==> src/rtl/rom_stream_dumper_if.sv <==
// rom_stream_dumper_if: host stream and ROM controller signals of the dumper; ROM_DUMP_CHECKSUM_EN adds checksum
interface rom_stream_dumper_if #(
  parameter int DATA_WIDTH = 16,
  parameter int ADDRESS_WIDTH = 16
);
  logic dump;
  logic [ADDRESS_WIDTH-1:0] word_count;
  logic sck;
  logic [DATA_WIDTH-1:0] output_data;
  logic ack;
  logic done;
  logic rom_busy;
  logic rom_initialized;
  logic rom_request;
  logic [ADDRESS_WIDTH-1:0] rom_address;
  logic [DATA_WIDTH-1:0] rom_read_data;
`ifdef ROM_DUMP_CHECKSUM_EN
  logic [DATA_WIDTH-1:0] checksum;
`endif
  modport master (
    input dump, word_count, ack, rom_busy, rom_initialized, rom_read_data,
    output sck, output_data, done, rom_request, rom_address
`ifdef ROM_DUMP_CHECKSUM_EN
    , output checksum
`endif
  );
  modport slave (
    output dump, word_count, ack, rom_busy, rom_initialized, rom_read_data,
    input sck, output_data, done, rom_request, rom_address
`ifdef ROM_DUMP_CHECKSUM_EN
    , input checksum
`endif
  );
endinterface

==> src/rtl/rom_stream_dumper.sv <==
// rom_stream_dumper: streams ROM words to a host over an sck/ack handshake; ROM_DUMP_CHECKSUM_EN adds a running checksum
module rom_stream_dumper #(
  parameter int DATA_WIDTH = 16,
  parameter int ADDRESS_WIDTH = 16
) (
  input logic clk,
  input logic reset,
  rom_stream_dumper_if.master bus
);
  localparam logic [2:0] IDLE    = 3'd0;
  localparam logic [2:0] REQ     = 3'd1;
  localparam logic [2:0] READ    = 3'd2;
  localparam logic [2:0] PRESENT = 3'd3;
  localparam logic [2:0] RELEASE = 3'd4;
  localparam logic [2:0] DONE    = 3'd5;
  logic [2:0] state;
  logic dump_q;
  logic start;
  logic [ADDRESS_WIDTH:0] remaining;
  logic [DATA_WIDTH-1:0] data_q;
  assign start = bus.dump & ~dump_q;
  assign bus.output_data = data_q;
  // dump edge history; reset counts as dump high so a level held through reset cannot start a dump
  always_ff @(posedge clk) dump_q <= reset | bus.dump;
  // sequencer: fetch one word, present it until acked, repeat until the count runs out
  always_ff @(posedge clk) begin
    if (reset) begin
      state <= IDLE;
      bus.sck <= 1'b0;
      bus.done <= 1'b0;
      bus.rom_request <= 1'b0;
      bus.rom_address <= '0;
      remaining <= '0;
      data_q <= '0;
    end else if (state != IDLE && !bus.dump) begin
      state <= IDLE;
      bus.sck <= 1'b0;
      bus.done <= 1'b0;
      bus.rom_request <= 1'b0;
    end else begin
      case (state)
        IDLE: if (start) begin
          state <= REQ;
          bus.rom_address <= '0;
          remaining <= {~|bus.word_count, bus.word_count};
        end
        REQ: if (bus.rom_request && bus.rom_busy) begin
          bus.rom_request <= 1'b0;
          state <= READ;
        end else if (bus.rom_initialized && !bus.rom_busy) bus.rom_request <= 1'b1;
        READ: if (!bus.rom_busy) begin
          data_q <= bus.rom_read_data;
          bus.sck <= 1'b1;
          state <= PRESENT;
        end
        PRESENT: if (bus.ack) begin
          bus.sck <= 1'b0;
          state <= RELEASE;
        end
        RELEASE: if (!bus.ack) begin
          if (remaining == (ADDRESS_WIDTH+1)'(1)) begin
            bus.done <= 1'b1;
            state <= DONE;
          end else begin
            bus.rom_address <= bus.rom_address + ADDRESS_WIDTH'(1);
            remaining <= remaining - (ADDRESS_WIDTH+1)'(1);
            state <= REQ;
          end
        end
        default: if (state != DONE) state <= IDLE;
      endcase
    end
  end
`ifdef ROM_DUMP_CHECKSUM_EN
  // checksum of accepted words, cleared on start and held afterwards
  always_ff @(posedge clk) begin
    if (reset) bus.checksum <= '0;
    else if (state == IDLE && start) bus.checksum <= '0;
    else if (state == PRESENT && bus.dump && bus.ack) bus.checksum <= bus.checksum + data_q;
  end
`endif
endmodule

==> src/flat_wrapper.sv <==
// flat-port wrapper written by rule: the top's interface ports become plain ports
module rom_stream_dumper_flat 
#(
  parameter int DATA_WIDTH = 16,
  parameter int ADDRESS_WIDTH = 16
)
  (clk, reset, bus_dump, bus_word_count, bus_ack, bus_rom_busy, bus_rom_initialized, bus_rom_read_data, bus_sck, bus_output_data, bus_done, bus_rom_request, bus_rom_address);
  rom_stream_dumper_if #(.DATA_WIDTH(DATA_WIDTH), .ADDRESS_WIDTH(ADDRESS_WIDTH)) bus_i ();
  input logic clk;
  input logic reset;
  input wire logic [$bits(bus_i.dump)-1:0] bus_dump;
  input wire logic [$bits(bus_i.word_count)-1:0] bus_word_count;
  input wire logic [$bits(bus_i.ack)-1:0] bus_ack;
  input wire logic [$bits(bus_i.rom_busy)-1:0] bus_rom_busy;
  input wire logic [$bits(bus_i.rom_initialized)-1:0] bus_rom_initialized;
  input wire logic [$bits(bus_i.rom_read_data)-1:0] bus_rom_read_data;
  output wire logic [$bits(bus_i.sck)-1:0] bus_sck;
  output wire logic [$bits(bus_i.output_data)-1:0] bus_output_data;
  output wire logic [$bits(bus_i.done)-1:0] bus_done;
  output wire logic [$bits(bus_i.rom_request)-1:0] bus_rom_request;
  output wire logic [$bits(bus_i.rom_address)-1:0] bus_rom_address;
  assign bus_i.dump = bus_dump;
  assign bus_i.word_count = bus_word_count;
  assign bus_i.ack = bus_ack;
  assign bus_i.rom_busy = bus_rom_busy;
  assign bus_i.rom_initialized = bus_rom_initialized;
  assign bus_i.rom_read_data = bus_rom_read_data;
  assign bus_sck = bus_i.sck;
  assign bus_output_data = bus_i.output_data;
  assign bus_done = bus_i.done;
  assign bus_rom_request = bus_i.rom_request;
  assign bus_rom_address = bus_i.rom_address;
  rom_stream_dumper #(.DATA_WIDTH(DATA_WIDTH), .ADDRESS_WIDTH(ADDRESS_WIDTH)) u_core (.clk(clk), .reset(reset), .bus(bus_i));
endmodule
==> config.mk <==
export PLATFORM = ihp-sg13g2
export DESIGN_NAME = rom_stream_dumper_flat
export DESIGN_NICKNAME = d
export VERILOG_FILES = /design/src/rtl/rom_stream_dumper_if.sv /design/src/rtl/rom_stream_dumper.sv /design/src/flat_wrapper.sv
export SDC_FILE = /design/constraint.sdc
export NUM_CORES = 1
export LEC_CHECK = 0
export ABC_CLOCK_PERIOD_IN_PS = 1400
export BUFFER_PORTS_ARGS = -buffer_cell sg13g2_buf_2
export CORE_UTILIZATION = 50
export DETAILED_ROUTE_END_ITERATION = 8
export GPL_ROUTABILITY_DRIVEN = 0
export HOLD_SLACK_MARGIN = 0.15
export PLACE_DENSITY = 0.84
export SYNTH_ARGS = -nofsm -noshare
export SYNTH_HDL_FRONTEND = slang
export SYNTH_SLANG_ARGS = --single-unit
==> constraint.sdc <==
create_clock -name clk -period 1.4 [get_ports clk]
set_input_delay 0.28 -clock clk [delete_from_list [all_inputs] [get_ports clk]]
set_output_delay 0.28 -clock clk [all_outputs]
set_load 0.1 [all_outputs]
==> ihp-sg13g2_excerpts/config.mk <==
# Some lines of ihp-sg13g2/config.mk
# A value set with ?= is a default, which the design's own settings replace.
export DONT_USE_CELLS += \
sg13g2_lgcp_1 \
sg13g2_sighold \
sg13g2_slgcp_1 \
sg13g2_dfrbp_2
export CORE_MARGIN ?= 17.5
export PLACE_DENSITY ?= 0.65
export MIN_ROUTING_LAYER    ?= Metal2
export MAX_ROUTING_LAYER    ?= Metal5
==> ihp-sg13g2_excerpts/tech.lef <==
# Some lines of ihp-sg13g2/lef/sg13g2_tech.lef
LAYER Metal1
  TYPE ROUTING ;
  DIRECTION HORIZONTAL ;
  PITCH 0.42 ;
  WIDTH 0.16 ;
END Metal1
LAYER Metal2
  TYPE ROUTING ;
  DIRECTION VERTICAL ;
  PITCH 0.48 ;
  WIDTH 0.20 ;
END Metal2
LAYER Metal3
  TYPE ROUTING ;
  DIRECTION HORIZONTAL ;
  PITCH 0.42 ;
  WIDTH 0.20 ;
END Metal3
LAYER Metal4
  TYPE ROUTING ;
  DIRECTION VERTICAL ;
  PITCH 0.48 ;
  WIDTH 0.20 ;
END Metal4
LAYER Metal5
  TYPE ROUTING ;
  DIRECTION HORIZONTAL ;
  PITCH 0.42 ;
  WIDTH 0.20 ;
END Metal5
# Some lines of ihp-sg13g2/lef/sg13g2_stdcell.lef
SITE CoreSite
  CLASS CORE ;
  SIZE 0.48 BY 3.78 ;
END CoreSite
==> ihp-sg13g2_excerpts/setRC.tcl <==
# Some lines of ihp-sg13g2/setRC.tcl
# Resistance in kohm and capacitance in pF, per um of wire. Final timing uses extracted values instead.
set_layer_rc -layer Metal2 -resistance 2.53519E-03 -capacitance 1.69121E-04
set_layer_rc -layer Metal3 -resistance 1.54329E-03 -capacitance 1.82832E-04
set_layer_rc -layer Metal4 -resistance 6.31424E-04 -capacitance 1.66454E-04
set_layer_rc -layer Metal5 -resistance 6.84051E-04 -capacitance 8.57431E-05
set_wire_rc -signal -resistance 2.07259E-03 -capacitance 1.73072E-04
set_wire_rc -clock -resistance 2.48603E-03 -capacitance 1.44812E-04
==> ihp-sg13g2_excerpts/cells.lib <==
/* Excerpt of the cell library that the flow read, with its values unchanged. Cells: for some kinds
   of gate, the type with the most total area after synthesis (run 1). It also covers part of the
   worst setup path after layout (run 1). Delay tables are given for some arcs of that path. The
   other tables are samples, cut to their first index points. Everything else is left out. */
/* ihp-sg13g2/lib/sg13g2_stdcell_typ_1p20V_25C.lib */
library (sg13g2_stdcell_typ_1p20V_25C) {
  delay_model : table_lookup;
  capacitive_load_unit (1,pf);
  leakage_power_unit : "1pW";
  time_unit : "1ns";
  voltage_unit : "1V";
  nom_temperature : 25;
  nom_voltage : 1.2;
  operating_conditions (sg13g2_stdcell_typ_1p20V_25C) {
    process : 1;
    temperature : 25;
    voltage : 1.2;
  }
  power_lut_template (POWER_7x7ds1) {
    variable_1 : input_transition_time;
    variable_2 : total_output_net_capacitance;
  }
  lu_table_template (TIMING_DELAY_7x7ds1) {
    variable_1 : input_net_transition;
    variable_2 : total_output_net_capacitance;
  }
  power_lut_template (passive_POWER_7x1ds1) {
    variable_1 : input_transition_time;
  }
  cell (sg13g2_a21oi_1) {
    area : 9.072;
    cell_leakage_power : 114.477;
    pin (Y) {
      direction : "output";
      function : "!((A1*A2)+B1)";
      max_capacitance : 0.3;
      internal_power () {
        related_pin : "B1";
        rise_power (POWER_7x7ds1) {
          index_1 ("0.0186, 0.0966, 0.174");
          index_2 ("0.001, 0.0234, 0.039");
          values ( \
            "0.00220478, 0.00264468, 0.0026041", \
            "0.00214634, 0.00240001, 0.00244723", \
            "0.00229774, 0.00232475, 0.00238325" \
          );
        }
      }
    }
    pin (A1) {
      direction : "input";
      capacitance : 0.00301392;
    }
    pin (A2) {
      direction : "input";
      capacitance : 0.00304949;
    }
    pin (B1) {
      direction : "input";
      capacitance : 0.00287829;
    }
  }
  cell (sg13g2_dfrbpq_1) {
    area : 48.9888;
    cell_leakage_power : 510.516;
    pin (Q) {
      direction : "output";
      function : "IQ";
      max_capacitance : 0.3;
    }
    pin (CLK) {
      direction : "input";
      capacitance : 0.00276968;
      internal_power () {
        rise_power (passive_POWER_7x1ds1) {
          index_1 ("0.0186, 0.0966");
          values ( \
            "0.0110468, 0.0106605" \
          );
        }
      }
    }
    pin (D) {
      direction : "input";
      capacitance : 0.00141962;
    }
    pin (RESET_B) {
      direction : "input";
      capacitance : 0.00508666;
    }
    ff (IQ,IQN) {
      clear : "RESET_B'";
      clocked_on : "CLK";
      next_state : "D";
    }
  }
  cell (sg13g2_dfrbpq_2) {
    area : 50.8032;
    pin (Q) {
      direction : "output";
      function : "IQ";
      max_capacitance : 0.6;
      timing () {
        related_pin : "CLK";
        timing_sense : non_unate;
        timing_type : rising_edge;
        cell_fall (TIMING_DELAY_7x7ds1) {
          index_1 ("0.0186, 0.0966, 0.174, 0.3294, 0.6408, 1.263, 2.5074");
          index_2 ("0.001, 0.0468, 0.078, 0.1296, 0.216, 0.36, 0.6");
          values ( \
            "0.166796, 0.229169, 0.264228, 0.321604, 0.417295, 0.576601, 0.841756", \
            "0.204373, 0.266674, 0.301771, 0.359087, 0.454836, 0.614001, 0.879566", \
            "0.229688, 0.291984, 0.327085, 0.384473, 0.480137, 0.639458, 0.904642", \
            "0.266348, 0.328652, 0.363775, 0.42114, 0.516847, 0.676008, 0.941281", \
            "0.317347, 0.379652, 0.414753, 0.472102, 0.567793, 0.727, 0.992259", \
            "0.386113, 0.448498, 0.483598, 0.540978, 0.636648, 0.795895, 1.06114", \
            "0.47277, 0.535037, 0.570129, 0.627507, 0.723248, 0.882508, 1.14765" \
          );
        }
      }
    }
    pin (CLK) {
      direction : "input";
      capacitance : 0.00277906;
    }
    pin (D) {
      direction : "input";
      capacitance : 0.00142328;
    }
    pin (RESET_B) {
      direction : "input";
      capacitance : 0.00513072;
    }
    ff (IQ,IQN) {
      clear : "RESET_B'";
      clocked_on : "CLK";
      next_state : "D";
    }
  }
  cell (sg13g2_nand2_1) {
    area : 7.2576;
    cell_leakage_power : 81.2456;
    pin (Y) {
      direction : "output";
      function : "!(A*B)";
      max_capacitance : 0.3;
    }
    pin (A) {
      direction : "input";
      capacitance : 0.00288593;
    }
    pin (B) {
      direction : "input";
      capacitance : 0.00297812;
    }
  }
  cell (sg13g2_nor2_1) {
    area : 7.2576;
    cell_leakage_power : 82.9235;
    pin (Y) {
      direction : "output";
      function : "!(A+B)";
      max_capacitance : 0.3;
    }
    pin (A) {
      direction : "input";
      capacitance : 0.00304068;
    }
    pin (B) {
      direction : "input";
      capacitance : 0.00291906;
    }
  }
  cell (sg13g2_o21ai_1) {
    area : 9.072;
    cell_leakage_power : 126.64;
    pin (Y) {
      direction : "output";
      function : "!((A1+A2)*B1)";
      max_capacitance : 0.3;
    }
    pin (A1) {
      direction : "input";
      capacitance : 0.00337155;
    }
    pin (A2) {
      direction : "input";
      capacitance : 0.0033406;
    }
    pin (B1) {
      direction : "input";
      capacitance : 0.00320963;
    }
  }
  cell (sg13g2_or4_1) {
    area : 14.5152;
    pin (X) {
      direction : "output";
      function : "(A+B+C+D)";
      max_capacitance : 0.3;
      timing () {
        related_pin : "D";
        timing_sense : positive_unate;
        timing_type : combinational;
        cell_fall (TIMING_DELAY_7x7ds1) {
          index_1 ("0.0186, 0.0966, 0.174, 0.3294, 0.6408, 1.263, 2.5074");
          index_2 ("0.001, 0.0234, 0.039, 0.0648, 0.108, 0.18, 0.3");
          values ( \
            "0.140717, 0.227439, 0.269335, 0.331066, 0.429531, 0.590212, 0.856676", \
            "0.166576, 0.253652, 0.295168, 0.357419, 0.455544, 0.61642, 0.883114", \
            "0.190548, 0.278023, 0.319844, 0.382225, 0.48088, 0.641735, 0.908405", \
            "0.228767, 0.317814, 0.359922, 0.422907, 0.522306, 0.683671, 0.950641", \
            "0.28448, 0.377771, 0.420189, 0.482628, 0.582711, 0.744735, 1.0125", \
            "0.356484, 0.462667, 0.506908, 0.571073, 0.669032, 0.830473, 1.09893", \
            "0.458188, 0.582065, 0.629707, 0.696459, 0.79715, 0.960207, 1.22607" \
          );
        }
      }
    }
    pin (A) {
      direction : "input";
      capacitance : 0.00258785;
    }
    pin (B) {
      direction : "input";
      capacitance : 0.00249715;
    }
    pin (C) {
      direction : "input";
      capacitance : 0.00246439;
    }
    pin (D) {
      direction : "input";
      capacitance : 0.00238229;
    }
  }
}
Yosys cells after proc, flatten, opt, wreduce, memory -nomap -nowiden. Cells that the tools add are included.

Flip-flop bits (word level): 56. Latch bits: 0. RAM bits: 0. Bits in read-only memories: 0. Output and inout bits: 35. Logic and storage cells: 69. Memories: 0.

Add/subtract/negate cells: 2. Multiply operators: 0. Divide/modulo/power cells: 0. $lt $le $gt $ge: 0. Eq/ne operators: 12. Shifts and indexed selects: 0. Multiplexer cells: 21. Bitwise logic cells: 6. Reduce and logical (&&, ||, !) cells: 20.

Operators with widths (count): $mux 17 (3); $mux 16 (3); $pmux 17 s2 (1); $pmux 16 s2 (1); $mux 3 (7); $eq 17x1->1 const B (1); $sub 17x1->17 const B (1); $add 16x1->16 const B (1); $reduce_or 16->1 (1); $pmux 3 s5 (1); $reduce_and 3->1 (3); $ne 2x2->1 const B (4); $eq 3x2->1 const B (2); $reduce_and 6->1 (1); $reduce_bool 2->1 (3); $reduce_bool 6->1 (1); $reduce_and 5->1 (1); $mux 1 (4); $ne 2x1->1 const B (2); $not 1->1 (4); $eq 3x1->1 const B (1); $eq 3x3->1 const B (1); $logic_and 1x1->1 (3); $logic_not 1->1 (3); other kinds (8) (8).

Depth between registers and ports, before layout. Gate-level depths: netlist (run 1).

Depth after elaboration: 4. Depth in mapped cells: 9. Mapped depth without buffers: 6.

Worst setup path before layout (run 1). OpenSTA, ideal clock, no wires.

Path type: register to register. Start point: register u_core.bus.rom_address[1] (netlist name). End point: register u_core.bus.rom_address[13] (netlist name). Library setup time: 0.126 ns. Data arrival time: 1.457 ns. Path slack: -0.184 ns. Cell stages (with the launch flop): 7. Buffers on the path: 0. Cells stage by stage: dfrbpq_1 > and4_1 > and2_1 > nand4_1 > nor4_1 > a21o_1 > a21oi_1.

Cells in the longest elaborated chain, start to end: 4.

RTL lines: $add 16x1->16 (RTL line rom_stream_dumper.sv:65) `bus.rom_address <= bus.rom_address + ADDRESS_WIDTH'(1);`; $mux 16 (RTL line rom_stream_dumper.sv:61) `if (remaining == (ADDRESS_WIDTH+1)'(1)) begin`; $mux 16 (RTL line rom_stream_dumper.sv:60) `RELEASE: if (!bus.ack) begin`; $pmux 16 s2 (RTL line rom_stream_dumper.sv:41) `case (state)`.

Every way passes these cells. The select of a mux whose other input is x is not followed. A chain may end at the register's enable or synchronous reset.

Final worst setup path (run 1).
Start point: register u_core.remaining[4]. End point: register u_core.bus.rom_address[2] (netlist name).

Cells in the longest elaborated chain, start to end: 3.

RTL lines: start: declaration (RTL line rom_stream_dumper.sv:19) `logic [ADDRESS_WIDTH:0] remaining;`; start signal: assignment (RTL line rom_stream_dumper.sv:45) `remaining <= {~|bus.word_count, bus.word_count};`; start signal: assignment (RTL line rom_stream_dumper.sv:66) `remaining <= remaining - (ADDRESS_WIDTH+1)'(1);`; $eq 17x1->1 (RTL line rom_stream_dumper.sv:61); $ne 2x2->1 (no source line); $reduce_and 5->1 (no source line).

Every way passes these cells.

The excerpt's cells in the synthesized netlist (run 1).
Cells by type: dfrbpq_1 (count 56, area 2743.4 um2); a21oi_1 (count 50, area 453.6 um2); nand2_1 (count 52, area 377.4 um2); o21ai_1 (count 32, area 290.3 um2); nor2_1 (count 36, area 261.3 um2); or4_1 (count 2, area 29.0 um2); types not in the excerpt (26) (count 138, area 1503.9 um2); total (count 366, area 5658.9 um2).

Worst setup path after layout (run 1), arc by arc. Loads are pin plus wire capacitance. Wire resistance can move a delay away from a plain table lookup.

Path type: register to register. Launch clock arrival: 0.2254 ns.

Arc by arc: dfrbpq_2 (timing arc CLK to Q, edges rise to fall, wire delay to the input 0.0000 ns, input slew 0.0493 ns, fanout 2, load capacitance 0.0102 pF, arc delay 0.1940 ns); nor4_2 (timing arc A to Y, edges fall to rise, wire delay to the input 0.0001 ns, input slew 0.0293 ns, fanout 2, load capacitance 0.0150 pF, arc delay 0.1990 ns); nand4_1 (timing arc A to Y, edges rise to fall, wire delay to the input 0.0003 ns, input slew 0.1810 ns, fanout 1, load capacitance 0.0072 pF, arc delay 0.1590 ns); buf_2 (timing arc A to X, edges fall to fall, wire delay to the input 0.0001 ns, input slew 0.1325 ns, fanout 2, load capacitance 0.0120 pF, arc delay 0.1236 ns); or4_1 (timing arc D to X, edges fall to fall, wire delay to the input 0.0001 ns, input slew 0.0342 ns, fanout 4, load capacitance 0.0160 pF, arc delay 0.2040 ns); buf_2 (timing arc A to X, edges fall to fall, wire delay to the input 0.0001 ns, input slew 0.0847 ns, fanout 5, load capacitance 0.0224 pF, arc delay 0.1209 ns); and4_1 (timing arc D to X, edges fall to fall, wire delay to the input 0.0001 ns, input slew 0.0473 ns, fanout 1, load capacitance 0.0086 pF, arc delay 0.1104 ns); xnor2_1 (timing arc B to Y, edges fall to fall, wire delay to the input 0.0001 ns, input slew 0.0394 ns, fanout 1, load capacitance 0.0052 pF, arc delay 0.0979 ns); nor2_1 (timing arc B to Y, edges fall to rise, wire delay to the input 0.0001 ns, input slew 0.0520 ns, fanout 1, load capacitance 0.0022 pF, arc delay 0.0529 ns).

Data arrival time: 1.4881 ns. Required time: 1.5115 ns. Path slack: 0.0234 ns.

==> flow_summary.toml, run 1 <==
[global_routing]
antenna_found_initial = 0
grt_max_degree = 9
grt-ovfl-total = 0
grt_pass1_vias = 2958
grt_busiest_layer = "Metal2"
gr-usage-all-layers_pct = 7.54
grt_pass1_wl_um = 17500
metal4_usage_pct = 0
gr-usage-metal2_pct = 19.3
grt_use_metal3_pct = 11.7

[synth]
synth_comb_area_leader = "simple AND/OR/NAND/NOR gates"
synth_largest_area_cell = "dfrbpq_1"
synthCells = 366
synth_xor_xnor_area_share_pct = 2.05
yosys.area.top_type_share_pct = 48.5
synth_area_leaders = "dfrbpq_1 (48%), a21oi_1 (8.0%), nand2_1 (6.7%), o21ai_1 (5.1%), nor2_1 (4.6%)"
avgSynthCellArea_sq_um = 15.5
syn_area_sq_mm = 0.00566
muxShareOfSynthArea_pct = 2.89
synth_flop_cell = "dfrbpq_1"
yosysSeqAreaShare_pct = 48.5
synth-seq-cells = 56
synth.distinct_cells = 32
yosys_warnings = 1
synth_compound_area_share_pct = 15.5
yosys.area_share.simple_pct = 25.5

[power_and_ir_drop]
ir_drop_mv = 4.54
power_mw = 4.47
leakage_nw = 259
power_density_mw_per_mm2 = 623

[finish]
antenna_cells = 0
areaGrowthSynthToFinish_pct = 27.0
fillCellCount = 561
final_nets = 573
drive_gt1_share_pct = 21.1

[routing]
drt_iter0_drc = 154
via_per_inst = 5.46
drt-pass1-iter-count = 4
post_drt_wl_per_cell_um = 20.8
ant_nets = 0
wirelength_um = 11200
num_vias = 2947
drc = 0

[timing]
hold_viol_final = 0
rsz0062_at_grt = "yes"
tightest_slew_ps = 319
fin_crit_ps = 1380
drv_fanout = 0
fmax_mhz = 726
finalSetupViolCount = 0
fin_crit_sh_pct = 98.3
skew_ps = 5.24
fin_hold_ws_ps = 209
relSlewSlack_pct = 87.3
slew_viol_final = 0

[setup_path]
critPathBufInv = 2
critical_path_class = "reg2reg"
cp_slowest_cell = "nor4_2"
worst_ep_arrival_time_ps = 1490
worst_setup_path_start_kind = "register"
path_cells = "nor4_2 -> nand4_1 -> buf_2 -> or4_1 -> buf_2 -> and4_1 -> xnor2_1 -> nor2_1"
path_delay_family = "simple AND/OR/NAND/NOR gates"
critPathMaxStageDelay_ps = 200
cpMostUsedCell = "buf_2"
cp-end-kind = "register"
critPathMaxFanout = 5
required_ps = 1510

[clock_network]
path_clk_slew_ps = 50
cts_tree = "done"
cts_made_buffers = 9
clockBufferDepth = 2
hold_buffers = 0
clk_latency_ps = 230
cts_root_buf = "buf_4"
cts_num_sinks = 56
h-tree-depth = 3

[die]
die_area_sq_mm = 0.0200
rows = 27
die_x_um = 141
die_y_um = 141
num_io_pins = 73
tap_cells = 0
initial_utilization_pct = 52.3
core_sq_mm = 0.0108

[flow_run]
timing.max_cap.violations = 0

[worst_hold_path]
hold_path_class = "in2reg"

[place]
buffer_ports.inserted = 72
dp_hpwl_um = 9080

[run_status]
outcome = "completed"
==> flip-flops by register name, indices dropped and copies added, names as in the netlist <==
| register | flops |
|---|---|
| u_core.remaining | 17 |
| u_core.bus.output_data | 16 |
| u_core.bus.rom_address | 16 |
| u_core.state | 3 |
| u_core.bus.done | 1 |
| u_core.bus.rom_request | 1 |
| u_core.bus.sck | 1 |
| u_core.dump_q | 1 |
==> path summary, 6_finish.rpt <==
kind	start	end	slack (ps)	cells after the start
hold reg to reg	u_core.bus.done$_SDFFE_PP0P_	u_core.bus.done$_SDFFE_PP0P_	300	2
setup / recovery	u_core.remaining[4]$_SDFFE_PP0P_	u_core.bus.rom_address[2]$_SDFFE_PP0P_	20	8
setup reg to reg	u_core.remaining[4]$_SDFFE_PP0P_	u_core.bus.rom_address[2]$_SDFFE_PP0P_	20	8
hold / removal	reset	u_core.remaining[13]$_SDFFE_PP0P_	210	2
==> final cells by class <==
class	count	area, sq um	area share [%]
clock buffer	16	181	2.53
inverter	13	70.8	0.985
multi-input combinational	273	2630	36.6
sequential	56	2760	38.4
tie	56	406	5.66
timing repair buffer	126	1130	15.8
==> cell families (layout without fill, tap and decap cells) <==
logic type      Yosys count  count (layout)
other cells               1              56
simple gates            163             163
flops                    56              56
mux                       9               9
buf+inv                  36             155
compound gates           93              93
xor+xnor                  8               8
==> where the power goes <==
| part | internal (mW) | switching (mW) |
|---|---|---|
| combinational | 0.513 | 0.881 |
| clock | 0.293 | 0.328 |
| sequential | 2.38 | 0.0766 |
| total | 3.19 | 1.29 |
==> worst register-to-register path, delay by kind of cell (launching register included) <==
kind / cells / stage delay, ps
buffers and inverters: 2 / 240
AND/OR/NAND/NOR: 5 / 720
XOR/XNOR: 1 / 100
flip-flops: 1 / 190
==> synth_stat cells (all sizes together) (3+ instances only) <==
| cell type | count |
|---|---|
| nor2 | 38 |
| a22oi | 5 |
| nor4 | 10 |
| a21o | 3 |
| nand4 | 6 |
| o21ai | 32 |
| nand2b | 7 |
| and2 | 4 |
| a21oi | 50 |
| mux2 | 9 |
| nand3 | 10 |
| nor2b | 6 |
| xnor2 | 6 |
| dfrbpq | 56 |
| buf | 23 |
| a221oi | 3 |
| or3 | 6 |
| inv | 13 |
| nor3 | 14 |
| nand2 | 53 |
| and4 | 3 |
==> placed cells by master, fill, tap and decap left out, types with 13 or more instances in the layout <==
master	count
buf_2	81
nor2_1	36
tiehi	56
dfrbpq_1	46
buf_1	47
inv_1	13
nor3_1	13
a21oi_1	50
nand2_1	52
o21ai_1	32
==> metrics by stage <==
stage | setup WS, ps | setup TNS [ps] | cells | instance area, sq um | util (%)
2_1_floorplan | 4.94 | 0 | 421 | 6070 | -
5_1_grt | -48.7 | -451 | 540 | 7190 | 66.4
6_report | 23.4 | 0 | 540 | 7190 | 66.4
4_1_cts | -12.0 | -18.7 | 534 | 7090 | 65.5
3_5_place_dp | -38.8 | -68.5 | 516 | 6870 | 63.5
3_3_place_gp | 48.7 | 0 | 516 | 6870 | 63.5
==> layer usage <==
layer	wire length (um)	up-vias
Metal4	388	2
Metal2	5950	1273
Metal3	4880	76
Metal1	-	1596
Metal5	9	-
==> repair_timing <==
item / in CTS / in global routing
gates cloned: 0 / 0
endpoints found under the setup margin: 2 / 32
pin swaps: 2 / 22
resized for setup: 5 / 8
setup buffers: 2 / 7
(Power assumes the default switching activity.)
==> run 2, diff against run 1 <==
--- a/config.mk
+++ b/config.mk
@@ -5,13 +5,13 @@
 export SDC_FILE = /design/constraint.sdc
 export NUM_CORES = 1
 export LEC_CHECK = 0
-export ABC_CLOCK_PERIOD_IN_PS = 1400
+export ABC_CLOCK_PERIOD_IN_PS = 1500
 export BUFFER_PORTS_ARGS = -buffer_cell sg13g2_buf_2
 export CORE_UTILIZATION = 50
 export DETAILED_ROUTE_END_ITERATION = 8
 export GPL_ROUTABILITY_DRIVEN = 0
 export HOLD_SLACK_MARGIN = 0.15
-export PLACE_DENSITY = 0.84
+export PLACE_DENSITY = 0.81
 export SYNTH_ARGS = -nofsm -noshare
 export SYNTH_HDL_FRONTEND = slang
 export SYNTH_SLANG_ARGS = --single-unit
==> constraint.sdc (replaced) <==
create_clock -name clk -period 1.5 [get_ports clk]
set_input_delay 0.3 -clock clk [delete_from_list [all_inputs] [get_ports clk]]
set_output_delay 0.3 -clock clk [all_outputs]
set_load 0.1 [all_outputs]
==> flow_summary.toml, run 2 (synthesis results as in run 1) <==
[die]
die_area_sq_mm = 0.0200
num_io_pins = 73
die_x_um = 141
core_sq_mm = 0.0108
rows = 27
initial_utilization_pct = 52.3
tap_cells = 0
die_y_um = 141

[finish]
areaGrowthSynthToFinish_pct = 24.0
final_common_cell = "buf_2"
antenna_cells = 0
most-common-layout-cells = "buf_2 (76), tiehi (56), nand2_1 (52)"
final_nets = 559
largest_reg_flops = 17
largest_register = "u_core.remaining"
postLayoutCellArea_sq_mm = 0.00702
drive_gt1_share_pct = 19.8

[clock_network]
clockBufferDepth = 2
clk_latency_ps = 240
hold_buffers = 0
path_clk_slew_ps = 60
cts_root_buf = "buf_4"
h-tree-depth = 3
cts_made_buffers = 9
cts_tree = "done"
cts_num_sinks = 56

[place]
dp_hpwl_um = 9010
place_ws_ps = 16.8
dpl-instance-area_sq_mm = 0.00679
buffer_ports.inserted = 72

[power_and_ir_drop]
leakage_nw = 268
ir_drop_mv = 6.72
power_mw = 4.11
power_density_mw_per_mm2 = 585

[global_routing]
grt_pass1_vias = 3012
gr-usage-all-layers_pct = 7.73
antenna_found_initial = 0
grt-ovfl-total = 0
grt_pass1_wl_um = 17900
grt_max_degree = 9

[timing]
fmax_mhz = 713
fin_hold_ws_ps = 231
tightest_slew_ps = 293
setup_tns_ps = 0
finalSetupViolCount = 0
rsz0062_at_grt = "no"
fin_crit_ps = 1400
drv_fanout = 0
relSlewSlack_pct = 88.3
setup_slack_ps = 97.9
hold_viol_final = 0
slew_viol_final = 0
fin_crit_sh_pct = 93.5
skew_ps = 10.7

[run_status]
outcome = "completed"

[flow_run]
timing.max_cap.violations = 0

[routing]
drt_iter0_drc = 210
num_vias = 2991
wirelength_um = 11100
ant_nets = 0
post_drt_wl_per_cell_um = 21.2
drc = 0
drt-pass1-iter-count = 4
via_per_inst = 5.70

[worst_hold_path]
hold_path_class = "in2reg"
holdCritStartpoint = "bus_rom_read_data[15]"

[setup_path]
crit_start = "u_core.state[0]$_SDFFE_PP0P_"
worst_ep_arrival_time_ps = 1510
critical_path_class = "reg2reg"
worst_setup_path_start_kind = "register"
required_ps = 1610
cp-end-kind = "register"
critPathMaxFanout = 8
r2r-start = "u_core.state[0]$_SDFFE_PP0P_"
[run 2: changes by cell type in the layout (fill, tap and decap cells not counted), sizes merged]
cell	delta
buf	-15
[run 2: metrics by stage]
step,instances,utilization [%]
finish,525,64.8
global route,525,64.8
CTS,521,64.4
detailed placement,506,62.7
global placement,506,62.7
floorplan,421,-
[run 2: cell type report]
cell class	instances	area [sq um]
tie cells	56	406
multi-input cells	273	2610
flip-flops and latches	56	2760
inverters	13	70.8
fillers	564	3810
repair buffers	112	998
clock buffers	15	174
[run 2: worst paths after layout]
check	endpoint	slack [ps]	cells after the start
max	u_core.remaining[6]$_SDFFE_PP0P_	100	9
min	u_core.bus.output_data[15]$_SDFFE_PP0P_	230	3
max reg2reg	u_core.remaining[6]$_SDFFE_PP0P_	100	9
min reg2reg	u_core.bus.output_data[10]$_SDFFE_PP0P_	300	2
[run 2: critical path: stages, from the launching register on]
cell	delay, ps
dfrbpq_1	250
nor2_2	120
nand2_1	120
buf_1	180
buf_2	140
buf_2	120
nor2_1	80
a22oi_1	70
nand2b_1	110
a21oi_1	70
[run 2: repair_timing]
item / in CTS / in global routing
resized for setup: 0 / 6
endpoints found under the hold margin: 0 / 0
setup buffers: 0 / 4
endpoints found under the setup margin: 0 / 13
[run 2: where the power goes]
group | switching (mW) | total, mW | internal [mW]
clock | 0.316 | 0.583 | 0.266
combinational | 0.775 | 1.21 | 0.435
sequential | 0.0901 | 2.31 | 2.22
total | 1.18 | 4.11 | 2.92
[run 2: metal layers]
layer / wire, um / global-route usage [%]
Metal5: 0 / 0
Metal4: 348 / 0.0465
Metal3: 5040 / 12.5
Metal2: 5720 / 19.1
==> run 3, diff against run 2 <==
--- a/config.mk
+++ b/config.mk
@@ -15,3 +15,4 @@
 export SYNTH_ARGS = -nofsm -noshare
 export SYNTH_HDL_FRONTEND = slang
 export SYNTH_SLANG_ARGS = --single-unit
+export TNS_END_PERCENT = 30
==> constraint.sdc (replaced) <==
create_clock -name clk -period 1.5 [get_ports clk]
set_input_delay 0.3 -clock clk [delete_from_list [all_inputs] [get_ports clk]]
set_output_delay 0.3 -clock clk [all_outputs]
set_load 0.005 [all_outputs]
==> flow_summary.toml, run 3 (synthesis results as in run 1) <==
[routing]
ant_nets = 0
wirelength_um = 11500
post_drt_wl_per_cell_um = 22.2
via_per_inst = 5.75
drt_iter0_drc = 215
drt-pass1-iter-count = 4
num_vias = 2991
drc = 0

[finish]
postLayoutCellArea_sq_mm = 0.00693
largest_register = "u_core.remaining"
final_nets = 560
areaGrowthSynthToFinish_pct = 22.4
final_common_cell = "buf_2"
most-common-layout-cells = "buf_2 (79), tiehi (56), dfrbpq_1 (55)"
largest_reg_flops = 17
antenna_cells = 0
drive_gt1_share_pct = 18.5
finalNonFillerCells = 520

[global_routing]
grt_pass1_wl_um = 18200
grt_max_degree = 9
grt_pass1_vias = 2957
grt-ovfl-total = 0
antenna_found_initial = 0
gr-usage-all-layers_pct = 7.92

[timing]
drv_fanout = 0
fin_crit_sh_pct = 94.3
fin_hold_ws_ps = 225
fmax_mhz = 707
skew_ps = 6.97
relSlewSlack_pct = 87.6
rsz0062_at_grt = "yes"
setup_tns_ps = 0
finalSetupViolCount = 0
hold_viol_final = 0
slew_viol_final = 0
tightest_slew_ps = 310
fin_crit_ps = 1410

[run_status]
outcome = "completed"

[die]
die_area_sq_mm = 0.0200
tap_cells = 0
rows = 27
num_io_pins = 73
initial_utilization_pct = 52.3
core_sq_mm = 0.0108
die_y_um = 141
die_x_um = 141

[place]
dp_hpwl_um = 9410
buffer_ports.inserted = 72
dp_cells = 510
dpl-instance-area_sq_mm = 0.00677

[clock_network]
hold_buffers = 0
clk_latency_ps = 230
h-tree-depth = 3
path_clk_slew_ps = 50
clockBufferDepth = 2
cts_tree = "done"
cts_root_buf = "buf_4"
cts_num_sinks = 56
cts_made_buffers = 9

[power_and_ir_drop]
power_density_mw_per_mm2 = 559
power_frac_seq_pct = 59.6
switching_share_pct = 26.5
power.internal_mw = 2.85
leakage_nw = 270
pwr-share-clk_pct = 13.4
ir_drop_mv = 4.03
p_switching_mw = 1.03
pwr-share-comb_pct = 27.0

[worst_hold_path]
holdCritStartpoint = "reset"
hold_path_class = "in2reg"
worstHoldPathCells = 2
hold_end = "u_core.bus.output_data[0]$_SDFFE_PP0P_"

[setup_path]
critPathMaxFanout = 6
critical_path_class = "reg2reg"
cp-end-kind = "register"
reg2reg_depth = 7
r2r-start = "u_core.remaining[4]$_SDFFE_PP0P_"
r2r_setup_slack_ps = 90
r2r_end = "u_core.bus.rom_address[2]$_SDFFE_PP0P_"
required_ps = 1610
worst_setup_path_start_kind = "register"
worst_ep_arrival_time_ps = 1520

[flow_run]
timing.max_cap.violations = 0
==> run 3: cell count changes in the layout (fill, tap and decap cells not counted), sizes merged <==
cell,previous run,this run
buf,127,122
==> run 3: final cells by class <==
| cell class | instances | area, sq um |
|---|---|---|
| clock buffers | 9 | 131 |
| flip-flops and latches | 56 | 2750 |
| multi-input cells | 273 | 2610 |
| tie cells | 56 | 406 |
| fillers | 582 | 3900 |
| inverters | 13 | 70.8 |
| repair buffers | 113 | 963 |
==> run 3: how the worst max path moves through the flow <==
| stage | startpoint | endpoint | slack [ps] | cells after the start |
|---|---|---|---|---|
| 2_1_floorplan | u_core.remaining[10]$_SDFFE_PP0P_ | u_core.bus.rom_address[11]$_SDFFE_PP0P_ | 210 | 8 |
| 3_3_place_gp | u_core.remaining[4]$_SDFFE_PP0P_ | u_core.bus.rom_address[2]$_SDFFE_PP0P_ | 110 | 7 |
| 3_5_place_dp | u_core.remaining[4]$_SDFFE_PP0P_ | u_core.bus.rom_address[2]$_SDFFE_PP0P_ | 60 | 7 |
| 4_1_cts | u_core.remaining[4]$_SDFFE_PP0P_ | u_core.bus.rom_address[2]$_SDFFE_PP0P_ | 40 | 7 |
| 5_1_grt | u_core.remaining[5]$_SDFFE_PP0P_ | u_core.bus.rom_address[2]$_SDFFE_PP0P_ | -10 | 7 |
| 6_report | u_core.remaining[4]$_SDFFE_PP0P_ | u_core.bus.rom_address[2]$_SDFFE_PP0P_ | 90 | 7 |
==> run 3: worst max-delay path, cell delays in order (launching register included) <==
cell	delay, ps
dfrbpq_2	220
nor4_2	170
nand4_1	220
or4_1	240
buf_1	150
and4_1	130
xnor2_1	90
nor2_1	70
==> run 3: per-layer routing <==
metal   routed length, um  up-vias  GRT usage (%)
Metal5                  0        -              0
Metal4                532        0          0.325
Metal3               4910       94           12.1
Metal2               6100     1326           20.2
Metal1                  -     1571              -
==> run 3: power by group through the flow <==
stage / registers [mW] / logic, mW / clock network (mW)
CTS: 2.30 / 1.02 / 0.541
detailed placement: 2.34 / 1.01 / 0
global route: 2.32 / 1.16 / 0.601
floorplan: 2.32 / 0.733 / 0
global placement: 2.33 / 0.981 / 0
finish: 2.31 / 1.05 / 0.520
==> run 3: through the flow <==
stage	power [mW]	utilization (%)	setup slack, ps
after global placement	3.31	62.5	107
after CTS	3.86	63.8	44.0
final	3.87	64.0	85.2
after floorplan	3.05	-	214
after global routing	4.07	64.0	-11.1
after detailed placement	3.35	62.5	64.3
==> run 3: what timing repair did <==
item,in CTS,in global routing
setup buffers,0,1
gates resized for setup,0,6
setup endpoints to repair,0,16
